### src/rtl/mat_stream_host_pkg.sv
// Shared constants and state encoding for the matrix stream host.
// The values match the stream constants of the bidiagonalization core.
package mat_stream_host_pkg;

    localparam int BIT_NUM      = 18;
    localparam int CHANNEL_SIZE = 16;
    localparam int TIMEOUT_CYC  = 64;

    typedef enum logic [2:0] {
        ST_IDLE    = 3'd0,
        ST_PRE     = 3'd1,
        ST_SEND    = 3'd2,
        ST_WAIT    = 3'd3,
        ST_COLLECT = 3'd4,
        ST_DONE    = 3'd5
    } state_e;

    // IDLE and DONE are the only states where the host may load and start.
    function automatic logic is_quiet(state_e s);
        return (s == ST_IDLE) || (s == ST_DONE);
    endfunction

endpackage

### src/rtl/mat_stream_host_if.sv
// Serial sample stream between the host and the core.
// Handshake: valid-only, no back-pressure. A beat transfers on every rising
// clk edge where valid is 1; R/I are meaningful only while valid is 1.
interface mat_stream_host_if
    import mat_stream_host_pkg::*;
#(
    parameter int W = BIT_NUM
) ();
    logic                tx_valid;
    logic signed [W-1:0] tx_R;
    logic signed [W-1:0] tx_I;
    logic                rx_valid;
    logic signed [W-1:0] rx_R;
    logic signed [W-1:0] rx_I;

    // Host side: drives the core input, observes the core output.
    modport master (
        output tx_valid, tx_R, tx_I,
        input  rx_valid, rx_R, rx_I
    );

    // Core side: the mirror image.
    modport slave (
        input  tx_valid, tx_R, tx_I,
        output rx_valid, rx_R, rx_I
    );
endinterface

### src/rtl/mat_stream_host_cplx_buf16.sv
// 16-entry complex register file: one synchronous write port and one
// registered read port. rd_zero forces the read register to 0 so the
// consumer gets a clean zero without a mux after the flop.
module cplx_buf16 #(
    parameter int W = 18
) (
    input  logic                clk,
    input  logic                rst_n,
    input  logic                we,
    input  logic [3:0]          wr_addr,
    input  logic signed [W-1:0] wr_R,
    input  logic signed [W-1:0] wr_I,
    input  logic [3:0]          rd_addr,
    input  logic                rd_zero,
    output logic signed [W-1:0] rd_R,
    output logic signed [W-1:0] rd_I
);
    logic signed [W-1:0] mem_r_q [16];
    logic signed [W-1:0] mem_r_d [16];
    logic signed [W-1:0] mem_i_q [16];
    logic signed [W-1:0] mem_i_d [16];
    logic signed [W-1:0] rd_r_q, rd_r_d;
    logic signed [W-1:0] rd_i_q, rd_i_d;

    // Next contents and read data; the read sees the pre-write contents.
    always_comb begin
        mem_r_d = mem_r_q;
        mem_i_d = mem_i_q;
        if (we) begin
            mem_r_d[wr_addr] = wr_R;
            mem_i_d[wr_addr] = wr_I;
        end
        rd_r_d = rd_zero ? '0 : mem_r_q[rd_addr];
        rd_i_d = rd_zero ? '0 : mem_i_q[rd_addr];
    end

    // Storage and read register, cleared by reset.
    always_ff @(posedge clk or negedge rst_n) begin
        if (!rst_n) begin
            for (int i = 0; i < 16; i++) begin
                mem_r_q[i] <= '0;
                mem_i_q[i] <= '0;
            end
            rd_r_q <= '0;
            rd_i_q <= '0;
        end else begin
            mem_r_q <= mem_r_d;
            mem_i_q <= mem_i_d;
            rd_r_q  <= rd_r_d;
            rd_i_q  <= rd_i_d;
        end
    end

    assign rd_R = rd_r_q;
    assign rd_I = rd_i_q;
endmodule

### src/rtl/mat_stream_host.sv
// Host-side peer of the 4x4 complex bidiagonalization core: streams the
// loaded TX matrix (after a mandatory zero header beat) and captures the
// 16-beat result burst into the RX buffer for random-access readout.
module mat_stream_host
    import mat_stream_host_pkg::*;
#(
    parameter int BIT_NUM      = mat_stream_host_pkg::BIT_NUM,
    parameter int CHANNEL_SIZE = mat_stream_host_pkg::CHANNEL_SIZE,
    parameter int TIMEOUT_CYC  = mat_stream_host_pkg::TIMEOUT_CYC
) (
    input  logic                      clk,
    input  logic                      rst_n,
    input  logic                      ld_we,
    input  logic [3:0]                ld_addr,
    input  logic signed [BIT_NUM-1:0] ld_R,
    input  logic signed [BIT_NUM-1:0] ld_I,
    input  logic                      start,
    mat_stream_host_if.master         strm,
    input  logic [3:0]                rd_addr,
    output logic signed [BIT_NUM-1:0] rd_R,
    output logic signed [BIT_NUM-1:0] rd_I,
    output logic                      busy,
    output logic                      done,
    output logic                      err,
    output logic [2:0]                dbg_state
);
    localparam int          TW      = $clog2(TIMEOUT_CYC + 1);
    localparam logic [TW-1:0] TMO_MAX = TW'(TIMEOUT_CYC);
    localparam logic [4:0]  LAST    = 5'(CHANNEL_SIZE - 1);

    state_e        state_q, state_d;
    logic [4:0]    cnt_q, cnt_d;
    logic [TW-1:0] tmo_q, tmo_d;
    logic          err_q, err_d;
    logic          done_q, done_d;
    logic          busy_q, busy_d;
    logic          tx_valid_q, tx_valid_d;
    logic          tx_we, tx_rd_zero;
    logic [3:0]    tx_rd_addr;
    logic          rx_we;
    logic [3:0]    rx_waddr;

    // State, counters and registered flags.
    always_ff @(posedge clk or negedge rst_n) begin
        if (!rst_n) begin
            state_q    <= ST_IDLE;
            cnt_q      <= '0;
            tmo_q      <= '0;
            err_q      <= 1'b0;
            done_q     <= 1'b0;
            busy_q     <= 1'b0;
            tx_valid_q <= 1'b0;
        end else begin
            state_q    <= state_d;
            cnt_q      <= cnt_d;
            tmo_q      <= tmo_d;
            err_q      <= err_d;
            done_q     <= done_d;
            busy_q     <= busy_d;
            tx_valid_q <= tx_valid_d;
        end
    end

    // Next state, counters, error and RX capture.
    always_comb begin
        state_d  = state_q;
        cnt_d    = cnt_q;
        tmo_d    = tmo_q;
        err_d    = err_q;
        rx_we    = 1'b0;
        rx_waddr = cnt_q[3:0];
        case (state_q)
            ST_IDLE, ST_DONE: begin
                if (start) begin
                    state_d = ST_PRE;
                    cnt_d   = '0;
                    tmo_d   = '0;
                    err_d   = 1'b0;
                end
            end
            ST_PRE: begin
                state_d = ST_SEND;
                cnt_d   = '0;
            end
            ST_SEND: begin
                if (cnt_q == LAST) begin
                    state_d = ST_WAIT;
                    cnt_d   = '0;
                    tmo_d   = '0;
                end else begin
                    cnt_d = cnt_q + 5'd1;
                end
            end
            ST_WAIT: begin
                if (tmo_q != TMO_MAX) tmo_d = tmo_q + 1'b1;
                if (strm.rx_valid) begin
                    rx_we    = 1'b1;
                    rx_waddr = 4'd0;
                    cnt_d    = 5'd1;
                    state_d  = ST_COLLECT;
                end else if (tmo_d == TMO_MAX) begin
                    err_d   = 1'b1;
                    state_d = ST_DONE;
                end
            end
            ST_COLLECT: begin
                if (strm.rx_valid) begin
                    rx_we = 1'b1;
                    cnt_d = cnt_q + 5'd1;
                    if (cnt_q == LAST) state_d = ST_DONE;
                end else begin
                    // Short burst: keep what arrived, flag it.
                    err_d   = 1'b1;
                    state_d = ST_DONE;
                end
            end
            default: state_d = ST_IDLE;
        endcase
    end

    // Registered-output precompute from the next state, plus TX buffer control.
    always_comb begin
        tx_valid_d = (state_d == ST_PRE) || (state_d == ST_SEND);
        tx_rd_zero = (state_d != ST_SEND);
        tx_rd_addr = cnt_d[3:0];
        busy_d     = !is_quiet(state_d);
        done_d     = (state_d == ST_DONE) && (state_q != ST_DONE);
        tx_we      = ld_we && is_quiet(state_q);
    end

    cplx_buf16 #(.W(BIT_NUM)) u_tx_buf (
        .clk     (clk),
        .rst_n   (rst_n),
        .we      (tx_we),
        .wr_addr (ld_addr),
        .wr_R    (ld_R),
        .wr_I    (ld_I),
        .rd_addr (tx_rd_addr),
        .rd_zero (tx_rd_zero),
        .rd_R    (strm.tx_R),
        .rd_I    (strm.tx_I)
    );

    cplx_buf16 #(.W(BIT_NUM)) u_rx_buf (
        .clk     (clk),
        .rst_n   (rst_n),
        .we      (rx_we),
        .wr_addr (rx_waddr),
        .wr_R    (strm.rx_R),
        .wr_I    (strm.rx_I),
        .rd_addr (rd_addr),
        .rd_zero (1'b0),
        .rd_R    (rd_R),
        .rd_I    (rd_I)
    );

    assign strm.tx_valid = tx_valid_q;
    assign busy          = busy_q;
    assign done          = done_q;
    assign err           = err_q;
    assign dbg_state     = state_q;
endmodule
### src/flat_wrapper.sv
// flat-port wrapper written by rule: the top's interface ports become plain ports
module mat_stream_host_flat import mat_stream_host_pkg::*;
#(
    parameter int BIT_NUM      = mat_stream_host_pkg::BIT_NUM,
    parameter int CHANNEL_SIZE = mat_stream_host_pkg::CHANNEL_SIZE,
    parameter int TIMEOUT_CYC  = mat_stream_host_pkg::TIMEOUT_CYC
)
  (clk, rst_n, ld_we, ld_addr, ld_R, ld_I, start, rd_addr, rd_R, rd_I, busy, done, err, dbg_state, strm_tx_valid, strm_tx_R, strm_tx_I, strm_rx_valid, strm_rx_R, strm_rx_I);
  mat_stream_host_if strm_i ();
  input  logic clk;
  input  logic rst_n;
  input  logic ld_we;
  input  logic [3:0] ld_addr;
  input  logic signed [BIT_NUM-1:0] ld_R;
  input  logic signed [BIT_NUM-1:0] ld_I;
  input  logic start;
  input  logic [3:0] rd_addr;
  output logic signed [BIT_NUM-1:0] rd_R;
  output logic signed [BIT_NUM-1:0] rd_I;
  output logic busy;
  output logic done;
  output logic err;
  output logic [2:0] dbg_state;
  output wire logic [$bits(strm_i.tx_valid)-1:0] strm_tx_valid;
  output wire logic [$bits(strm_i.tx_R)-1:0] strm_tx_R;
  output wire logic [$bits(strm_i.tx_I)-1:0] strm_tx_I;
  input wire logic [$bits(strm_i.rx_valid)-1:0] strm_rx_valid;
  input wire logic [$bits(strm_i.rx_R)-1:0] strm_rx_R;
  input wire logic [$bits(strm_i.rx_I)-1:0] strm_rx_I;
  assign strm_tx_valid = strm_i.tx_valid;
  assign strm_tx_R = strm_i.tx_R;
  assign strm_tx_I = strm_i.tx_I;
  assign strm_i.rx_valid = strm_rx_valid;
  assign strm_i.rx_R = strm_rx_R;
  assign strm_i.rx_I = strm_rx_I;
  mat_stream_host #(.BIT_NUM(BIT_NUM), .CHANNEL_SIZE(CHANNEL_SIZE), .TIMEOUT_CYC(TIMEOUT_CYC)) u_core (.clk(clk), .rst_n(rst_n), .ld_we(ld_we), .ld_addr(ld_addr), .ld_R(ld_R), .ld_I(ld_I), .start(start), .strm(strm_i), .rd_addr(rd_addr), .rd_R(rd_R), .rd_I(rd_I), .busy(busy), .done(done), .err(err), .dbg_state(dbg_state));
endmodule
### config.mk
export PLATFORM = ihp-sg13g2
export DESIGN_NAME = mat_stream_host_flat
export DESIGN_NICKNAME = d
export VERILOG_FILES = /design/src/rtl/mat_stream_host_pkg.sv /design/src/rtl/mat_stream_host_if.sv /design/src/rtl/mat_stream_host_cplx_buf16.sv /design/src/rtl/mat_stream_host.sv /design/src/flat_wrapper.sv
export SDC_FILE = /design/constraint.sdc
export NUM_CORES = 2
export LEC_CHECK = 0
export ABC_AREA = 0
export ABC_CLOCK_PERIOD_IN_PS = 2500
export BUFFER_PORTS_ARGS = -buffer_cell sg13g2_buf_2
export CAP_MARGIN = 25
export CORE_AREA = 20 20 473 476
export DETAILED_ROUTE_END_ITERATION = 12
export DIE_AREA = 0 0 493 496
export PLACE_DENSITY_LB_ADDON = 0.08
export SLEW_MARGIN = 25
export SYNTH_ARGS = -nofsm -noshare
export SYNTH_HDL_FRONTEND = slang
export SYNTH_SLANG_ARGS = --single-unit
export TNS_END_PERCENT = 1
### constraint.sdc
create_clock -name clk -period 2.5 [get_ports clk]
set_input_delay 0.25 -clock clk [delete_from_list [all_inputs] [get_ports clk]]
set_output_delay 0.25 -clock clk [all_outputs]
set_load 0.02 [all_outputs]
### ihp-sg13g2_excerpts/config.mk
# From ihp-sg13g2/config.mk (excerpt)
# A value set with ?= is a default, which the design's own settings replace.
export DONT_USE_CELLS += \
sg13g2_lgcp_1 \
sg13g2_sighold \
sg13g2_slgcp_1 \
sg13g2_dfrbp_2
export CORE_MARGIN ?= 17.5
export PLACE_DENSITY ?= 0.65
export MIN_ROUTING_LAYER    ?= Metal2
export MAX_ROUTING_LAYER    ?= Metal5
### ihp-sg13g2_excerpts/tech.lef
# From ihp-sg13g2/lef/sg13g2_tech.lef (excerpt)
LAYER Metal2
  TYPE ROUTING ;
  DIRECTION VERTICAL ;
  PITCH 0.48 ;
  WIDTH 0.20 ;
END Metal2
LAYER Metal3
  TYPE ROUTING ;
  DIRECTION HORIZONTAL ;
  PITCH 0.42 ;
  WIDTH 0.20 ;
END Metal3
LAYER Metal4
  TYPE ROUTING ;
  DIRECTION VERTICAL ;
  PITCH 0.48 ;
  WIDTH 0.20 ;
END Metal4
LAYER Metal5
  TYPE ROUTING ;
  DIRECTION HORIZONTAL ;
  PITCH 0.42 ;
  WIDTH 0.20 ;
END Metal5
# From ihp-sg13g2/lef/sg13g2_stdcell.lef (excerpt)
SITE CoreSite
  CLASS CORE ;
  SIZE 0.48 BY 3.78 ;
END CoreSite
### ihp-sg13g2_excerpts/setRC.tcl
# From ihp-sg13g2/setRC.tcl (excerpt)
# Resistance in kohm and capacitance in pF, per um of wire. Final timing uses extracted values instead.
set_layer_rc -layer Metal2 -resistance 2.53519E-03 -capacitance 1.69121E-04
set_layer_rc -layer Metal3 -resistance 1.54329E-03 -capacitance 1.82832E-04
set_layer_rc -layer Metal4 -resistance 6.31424E-04 -capacitance 1.66454E-04
set_layer_rc -layer Metal5 -resistance 6.84051E-04 -capacitance 8.57431E-05
set_wire_rc -signal -resistance 2.07259E-03 -capacitance 1.73072E-04
set_wire_rc -clock -resistance 2.48603E-03 -capacitance 1.44812E-04
### ihp-sg13g2_excerpts/cells.lib
/* An excerpt, not the whole library; the values are those that the flow read. It holds, for a
   selection of cell families, the type with the most instances after synthesis. It also covers part
   of the worst setup path after layout. Delay tables are given for some arcs of that path. Where
   several tables fit an arc's edges, the slowest sets its delay; tables that set no delay on this
   path are left out. The other tables are samples, cut to their first index points. Everything else
   is left out. */
/* ihp-sg13g2/lib/sg13g2_stdcell_typ_1p20V_25C.lib */
library (sg13g2_stdcell_typ_1p20V_25C) {
  delay_model : table_lookup;
  capacitive_load_unit (1,pf);
  leakage_power_unit : "1pW";
  time_unit : "1ns";
  voltage_unit : "1V";
  input_threshold_pct_fall : 50;
  input_threshold_pct_rise : 50;
  nom_temperature : 25;
  nom_voltage : 1.2;
  output_threshold_pct_fall : 50;
  output_threshold_pct_rise : 50;
  slew_lower_threshold_pct_fall : 20;
  slew_lower_threshold_pct_rise : 20;
  slew_upper_threshold_pct_fall : 80;
  slew_upper_threshold_pct_rise : 80;
  operating_conditions (sg13g2_stdcell_typ_1p20V_25C) {
    process : 1;
    temperature : 25;
    voltage : 1.2;
  }
  lu_table_template (TIMING_DELAY_7x7ds1) {
    variable_1 : input_net_transition;
    variable_2 : total_output_net_capacitance;
  }
  power_lut_template (passive_POWER_7x1ds1) {
    variable_1 : input_transition_time;
  }
  cell (sg13g2_a221oi_1) {
    area : 14.5152;
    pin (Y) {
      direction : "output";
      function : "!((A1*A2)+(B1*B2)+C1)";
      timing () {
        related_pin : "B2";
        timing_sense : negative_unate;
        timing_type : combinational;
        when : "(A1 * !A2 * B1 * !C1)";
        cell_rise (TIMING_DELAY_7x7ds1) {
          index_1 ("0.0186, 0.0966, 0.174, 0.3294, 0.6408, 1.263, 2.5074");
          index_2 ("0.001, 0.0234, 0.039, 0.0648, 0.108, 0.18, 0.3");
          values ( \
            "0.107336, 0.3069, 0.444153, 0.670791, 1.05023, 1.68157, 2.73412", \
            "0.136267, 0.33759, 0.475176, 0.70241, 1.08132, 1.71433, 2.76564", \
            "0.157489, 0.364341, 0.502094, 0.729024, 1.10886, 1.74051, 2.79396", \
            "0.190059, 0.415989, 0.55627, 0.784059, 1.16386, 1.79589, 2.8489", \
            "0.23475, 0.5061, 0.657984, 0.894278, 1.27707, 1.90975, 2.9628", \
            "0.292029, 0.639331, 0.81966, 1.08393, 1.48967, 2.13348, 3.18669", \
            "0.375875, 0.83052, 1.06028, 1.38107, 1.84952, 2.54799, 3.6347" \
          );
        }
      }
    }
    pin (A1) {
      direction : "input";
      capacitance : 0.00296655;
      rise_capacitance : 0.00294125;
      fall_capacitance : 0.00299185;
    }
    pin (A2) {
      direction : "input";
      capacitance : 0.00300247;
      rise_capacitance : 0.00305076;
      fall_capacitance : 0.00295419;
    }
    pin (B1) {
      direction : "input";
      capacitance : 0.00292453;
      rise_capacitance : 0.00291621;
      fall_capacitance : 0.00293285;
    }
    pin (B2) {
      direction : "input";
      capacitance : 0.00302059;
      rise_capacitance : 0.00308525;
      fall_capacitance : 0.00295594;
    }
    pin (C1) {
      direction : "input";
      capacitance : 0.0028559;
      rise_capacitance : 0.00293337;
      fall_capacitance : 0.00277843;
    }
  }
  cell (sg13g2_buf_1) {
    area : 7.2576;
    cell_leakage_power : 110.317;
    pin (X) {
      direction : "output";
      function : "A";
    }
    pin (A) {
      direction : "input";
      capacitance : 0.00226339;
      rise_capacitance : 0.00229273;
      fall_capacitance : 0.00223405;
    }
  }
  cell (sg13g2_dfrbpq_1) {
    area : 48.9888;
    cell_leakage_power : 510.516;
    pin (Q) {
      direction : "output";
      function : "IQ";
    }
    pin (CLK) {
      direction : "input";
      capacitance : 0.00276968;
      rise_capacitance : 0.00296935;
      fall_capacitance : 0.00253673;
      internal_power () {
        rise_power (passive_POWER_7x1ds1) {
          index_1 ("0.0186, 0.0966");
          values ( \
            "0.0110468, 0.0106605" \
          );
        }
      }
    }
    pin (D) {
      direction : "input";
      capacitance : 0.00141962;
      rise_capacitance : 0.00140953;
      fall_capacitance : 0.00142972;
    }
    pin (RESET_B) {
      direction : "input";
      capacitance : 0.00508666;
      rise_capacitance : 0.00509659;
      fall_capacitance : 0.00507838;
    }
    ff (IQ,IQN) {
      clear : "RESET_B'";
      clocked_on : "CLK";
      next_state : "D";
    }
  }
  cell (sg13g2_mux2_1) {
    area : 18.144;
    cell_leakage_power : 246.339;
    pin (X) {
      direction : "output";
      function : "(!S*A0)+(S*A1)";
    }
    pin (A0) {
      direction : "input";
      capacitance : 0.00278055;
      rise_capacitance : 0.00282301;
      fall_capacitance : 0.00273808;
    }
    pin (A1) {
      direction : "input";
      capacitance : 0.00288461;
      rise_capacitance : 0.0029269;
      fall_capacitance : 0.00284232;
    }
    pin (S) {
      direction : "input";
      capacitance : 0.00505031;
      rise_capacitance : 0.00509659;
      fall_capacitance : 0.00500403;
    }
  }
  cell (sg13g2_nand2_1) {
    area : 7.2576;
    cell_leakage_power : 81.2456;
    pin (Y) {
      direction : "output";
      function : "!(A*B)";
    }
    pin (A) {
      direction : "input";
      capacitance : 0.00288593;
      rise_capacitance : 0.00292764;
      fall_capacitance : 0.00284422;
    }
    pin (B) {
      direction : "input";
      capacitance : 0.00297812;
      rise_capacitance : 0.00309603;
      fall_capacitance : 0.0028602;
    }
  }
  cell (sg13g2_nand2_2) {
    area : 10.8864;
    pin (Y) {
      direction : "output";
      function : "!(A*B)";
      timing () {
        related_pin : "B";
        timing_sense : negative_unate;
        timing_type : combinational;
        cell_rise (TIMING_DELAY_7x7ds1) {
          index_1 ("0.0186, 0.0966, 0.174, 0.3294, 0.6408, 1.263, 2.5074");
          index_2 ("0.001, 0.0468, 0.078, 0.1296, 0.216, 0.36, 0.6");
          values ( \
            "0.0246127, 0.0903247, 0.133784, 0.205462, 0.325464, 0.525477, 0.858124", \
            "0.0487727, 0.133504, 0.17829, 0.250165, 0.370137, 0.570481, 0.902809", \
            "0.0611994, 0.168046, 0.21761, 0.292105, 0.412426, 0.612261, 0.945095", \
            "0.0776601, 0.22231, 0.28416, 0.370306, 0.49817, 0.700453, 1.03333", \
            "0.0970966, 0.301209, 0.384331, 0.496352, 0.649772, 0.871069, 1.21215", \
            "0.117837, 0.402762, 0.52099, 0.672913, 0.87744, 1.15228, 1.53852", \
            "0.135257, 0.528177, 0.697817, 0.918504, 1.20165, 1.57283, 2.06489" \
          );
        }
      }
    }
    pin (A) {
      direction : "input";
      capacitance : 0.00559162;
      rise_capacitance : 0.00568422;
      fall_capacitance : 0.00549903;
    }
    pin (B) {
      direction : "input";
      capacitance : 0.00571313;
      rise_capacitance : 0.00595231;
      fall_capacitance : 0.00547395;
    }
  }
}
The excerpt's cells in the synthesized netlist
Instances and area: dfrbpq_1 (number 1243, area 60893.1 um2); mux2_1 (number 1116, area 20248.7 um2); nand2_1 (number 305, area 2213.6 um2); buf_1 (number 218, area 1582.2 um2); a221oi_1 (number 39, area 566.1 um2); nand2_2 (number 3, area 32.7 um2); other types (32) (number 1382, area 20544.2 um2); all cells (number 4306, area 106080.5 um2).

Slew, load and delay along the final worst setup path
Extracted parasitics: loads include the wires, and delays are computed at the effective capacitance, not at the whole load.

Kind: register -> register. Clock arrival at the launching flip-flop: 0.4149 ns.

Arc by arc: dfrbpq_1 (pins CLK->Q, transitions rise->rise, wire delay to the input 0.0000 ns, slew at the input 0.0250 ns, output load 0.0322 pF, arc delay 0.2488 ns); buf_1 (pins A->X, transitions rise->rise, wire delay to the input 0.0004 ns, slew at the input 0.1360 ns, output load 0.0144 pF, arc delay 0.1333 ns); nor2b_1 (pins A->Y, transitions rise->fall, wire delay to the input 0.0001 ns, slew at the input 0.0686 ns, output load 0.0051 pF, arc delay 0.0478 ns); a221oi_1 (pins B2->Y, transitions fall->rise, wire delay to the input 0.0000 ns, slew at the input 0.0316 ns, output load 0.0166 pF, arc delay 0.2509 ns); a21o_2 (pins A1->X, transitions rise->rise, wire delay to the input 0.0002 ns, slew at the input 0.2634 ns, output load 0.0118 pF, arc delay 0.1934 ns); nand3_1 (pins C->Y, transitions rise->fall, wire delay to the input 0.0002 ns, slew at the input 0.0479 ns, output load 0.0089 pF, arc delay 0.1150 ns); buf_1 (pins A->X, transitions fall->fall, wire delay to the input 0.0001 ns, slew at the input 0.1005 ns, output load 0.0080 pF, arc delay 0.1043 ns); nand2_2 (pins B->Y, transitions fall->rise, wire delay to the input 0.0000 ns, slew at the input 0.0358 ns, output load 0.0493 pF, arc delay 0.1024 ns); buf_1 (pins A->X, transitions rise->rise, wire delay to the input 0.0006 ns, slew at the input 0.1108 ns, output load 0.0609 pF, arc delay 0.2559 ns); buf_1 (pins A->X, transitions rise->rise, wire delay to the input 0.0031 ns, slew at the input 0.2525 ns, output load 0.0097 pF, arc delay 0.1450 ns); a21oi_1 (pins B1->Y, transitions rise->fall, wire delay to the input 0.0001 ns, slew at the input 0.0542 ns, output load 0.0034 pF, arc delay 0.0391 ns); nor4_1 (pins C->Y, transitions fall->rise, wire delay to the input 0.0000 ns, slew at the input 0.0449 ns, output load 0.0281 pF, arc delay 0.4279 ns); nor4_2 (pins A->Y, transitions rise->fall, wire delay to the input 0.0009 ns, slew at the input 0.5084 ns, output load 0.0024 pF, arc delay 0.1380 ns).

Arrival time: 2.6225 ns. Data required time: 2.7738 ns. Setup slack: 0.1513 ns.

==> summary.md <==
| Metric | Value |
|---|---|
| CP Data Required Time | `around 2.8 ns` |
| DR WL Metal3 | `around 97000 um` |
| CP peak stage delay | `~0.43 ns` |
| Leak Pwr | `~6200 nW` |
| Die ar. | `between 200000 and 250000 sq um` |
| Initial DRC count | `1877` |
| Vias/cell | `7.10` |
| Core ar. | `about 200000 sq um` |
| Pins over their fanout limit | `1` |
| GR Util All Layers | `10.9%` |
| Power, Total | `63.9 mW` |
| Post-Syn Area | `between 100000 and 150000 sq um` |
| Total gr overflow | `0` |
| HP Class | `primary input to flop` |
| Clock buffer depth | `4` |
| Crit-path cells | `buf_1 -> nor2b_1 -> a221oi_1 -> a21o_2 -> nand3_1 -> buf_1 -> nand2_2 -> buf_1 -> buf_1 -> a21oi_1 -> nor4_1 -> nor4_2` |
| Antenna diode count | `0` |
| Largest net degree at the start of global routing | `17` |
| DR WL/cell | `just over 40 um` |
| Synth warnings | `1` |
| Max Fclk | `between 0.4 and 0.5 GHz` |
| Mapped Nets | `4391` |
| Final Critical Period | `about 2.3 ns` |
| Slew Viols, Final | `0` |
| Final GP Congestion | `approximately 0.48` |
| Fin util | `about three fifths` |
| CTS buffer count | `205` |
| Most frequent CP cell | `buf_1` |
| Tcrit/Tclk final | `93.9%` |
| WL Metal2 | `109000 um` |
| Critical path's slowest cell | `nor4_1` |
| Slew Limit Headroom | `about 80%` |
| 1st-pass router iterations | `4` |
| Final setup viols | `0` |
| Synthesized area per cell | `24.6 sq um` |
| Least-Margin Pin Slew | `around 0.54 ns` |
| Chip height | `between 400 and 500 um` |
| P per Cell Area | `between 500 and 600 nW/um^2` |
| Critical path arrival | `between 2 and 3 ns` |
| Post-CTS Setup Bufs | `0` |
| Register area share after synthesis | `a little under three fifths` |
| Crit. End Element | `flop` |
| H-tree levels | `5` |
| FF+latch count, synth | `roughly 1200` |
| First-pass GRT wire length | `between 300000 and 400000 um` |
| Worst-path maximum fanout | `8` |
| Commonest non-fill, non-tap cell in the layout | `dfrbpq_1` |
| Final Skew | `~0.0075 ns` |
| Top-Level Pins | `~160` |
| Violated checks | `fanout limit` |
| Maxcap violations | `0` |
| Hold_ws | `0.0892 ns` |
| Crit path buf inv count | `4` |
| Antenna-violating nets left | `0` |
| Initial Utilization | `a little over half` |
| Area Growth Syn to Fin | `12.6%` |
| Status | `finished, violations left` |
| CTS tree | `done` |
| Number of core rows | `approximately 120` |
| N_taps | `0` |
| Crit Path Class | `flop to flop` |
| Final Net Count | `between 5000 and 6000` |
| Yosys cell types | `38` |
| DR vias | `between 30000 and 40000` |
| Mapped Cells | `between 4000 and 5000` |
| Root Driver | `buf_16` |
| WL final | `approximately 210000 um` |
| RSZ-0062 raised after global routing | `false` |
| Initial antenna violation count | `3` |
| CP top delay family | `simple AND/OR/NAND/NOR gates` |
| Post-route DRC | `0` |
| IO Port Bufs | `roughly 160` |
| Placed wire-length estimate | `around 160000 um` |
| Count of final hold-check violations | `0` |
| Share of layout cells above drive strength 1 | `between 10% and 20%` |
| Startpoint Class | `flop` |
| Clock insertion delay at the later pin of the skew report | `0.42 ns` |
| Most frequent cells in the layout | `dfrbpq_1, mux2_1, buf_1` |
| Vias in the first global route | `between 30000 and 40000` |
| Worst vdd ir | `~18000 uV` |
| Main synth FF type | `dfrbpq_1` |
| Clk sinks | `about 1200` |
| Metal4 WL | `4210 um` |
| Width of the die | `between 400 and 500 um` |
| Post-Route Setup TNS | `0 ns` |
| Worst-path clk slew | `around 0.030 ns` |
==> synth_stat cells, types with 2 or more instances <==
master	count	area (sq um)
a21o_1	4	50.8
a21oi_1	123	1120
a21oi_2	32	464
a221oi_1	39	566
a22oi_1	150	1630
and2_1	8	72.6
and3_1	38	483
buf_1	218	1580
buf_16	11	499
buf_2	71	644
buf_4	125	1810
buf_8	64	1510
dfrbpq_1	1243	60900
inv_1	84	457
inv_4	2	21.8
mux2_1	1116	20200
mux4_1	181	6900
nand2_1	305	2210
nand2_2	3	32.7
nand2b_1	16	145
nand3_1	10	90.7
nand3b_1	9	114
nand4_1	3	32.7
nor2_1	101	733
nor2_2	7	76.2
nor2b_1	8	72.6
nor3_1	79	717
nor3_2	2	32.7
nor4_1	39	425
nor4_2	36	784
o21ai_1	167	1520
or2_1	3	27.2
or3_1	3	38.1
xnor2_1	2	29.0
==> flip-flops by register name (all words and copies together), names as in the netlist <==
register,cells
u_core.strm.tx_valid,1
u_core.dbg_state,3
u_core.u_tx_buf.mem_i_q,288
u_core.u_rx_buf.mem_i_q,288
u_core.done,1
u_core.cnt_q,5
u_core.err,1
u_core.u_tx_buf.rd_R,18
u_core.u_tx_buf.mem_r_q,288
u_core.u_rx_buf.rd_I,18
u_core.u_tx_buf.rd_I,18
u_core.tmo_q,7
u_core.busy,1
u_core.u_rx_buf.rd_R,18
u_core.u_rx_buf.mem_r_q,288
==> layer usage <==
| metal | global-route usage (%) | part of all wire, % |
|---|---|---|
| Metal4 | 0.140 | 2.0 |
| Metal5 | 0 | 0.0091 |
| Metal3 | 18.3 | 46 |
| Metal2 | 26.0 | 52 |
==> cells by family after synthesis <==
family / after synthesis / share of synthesized area, %
AND/OR/NAND/NOR: 672 / 5.77
flip-flops: 1243 / 57.4
AO/OA/AOI/OAI: 516 / 5.05
multiplexers: 1297 / 25.6
XOR/XNOR: 3 / 0.0410
buffers and inverters: 575 / 6.15
==> stage by stage <==
step / cell area [sq um] / worst slack (ns) / cells
detailed placement: 109000 / 0.0739 / 4867
global route: 119000 / 0.0366 / 5142
CTS: 119000 / 0.133 / 5142
global placement: 109000 / 0.126 / 4867
finish: 119000 / 0.151 / 5142
floorplan: 106000 / 0.844 / 4306
==> area by class of cell <==
class / instances / area, sq um
Sequential cell: 1243 / 60900
Timing Repair Buffer: 1115 / 9840
Inverter: 86 / 479
Multi-Input combinational cell: 2488 / 38700
Fill cell: 9679 / 84200
Clock buffer: 210 / 9530
==> worst paths after layout <==
check,from,depth (start not counted),slack (ns),endpoint
worst min register to register,u_core.err$_DFFE_PN0P_,2,0.29,u_core.err$_DFFE_PN0P_
worst min-delay path,strm_rx_R[1],2,0.09,u_core.u_rx_buf.mem_r_q[91]$_DFFE_PN0P_
worst max register to register,u_core.dbg_state[0]$_DFF_PN0_,12,0.15,u_core.u_tx_buf.rd_R[14]$_DFF_PN0_
worst max-delay path,u_core.dbg_state[0]$_DFF_PN0_,12,0.15,u_core.u_tx_buf.rd_R[14]$_DFF_PN0_
min in group asynchronous,rst_n,2,0.33,u_core.u_tx_buf.mem_r_q[218]$_DFFE_PN0P_
max in group asynchronous,rst_n,5,1.34,u_core.u_rx_buf.mem_i_q[231]$_DFFE_PN0P_
==> report_power, final <==
part	total, mW	internal (mW)	switching, mW
clock network	18.4	12.2	6.13
logic	11.1	4.94	6.16
registers	34.5	33.0	1.47
total	63.9	50.2	13.8
==> timing repair <==
action / CTS / global route
hold endpoints to repair: 161 / 0
endpoints found under the setup margin: 0 / 7
gates resized for setup: 0 / 6
hold buffers: 65 / 0
(Power assumes the default switching activity.)
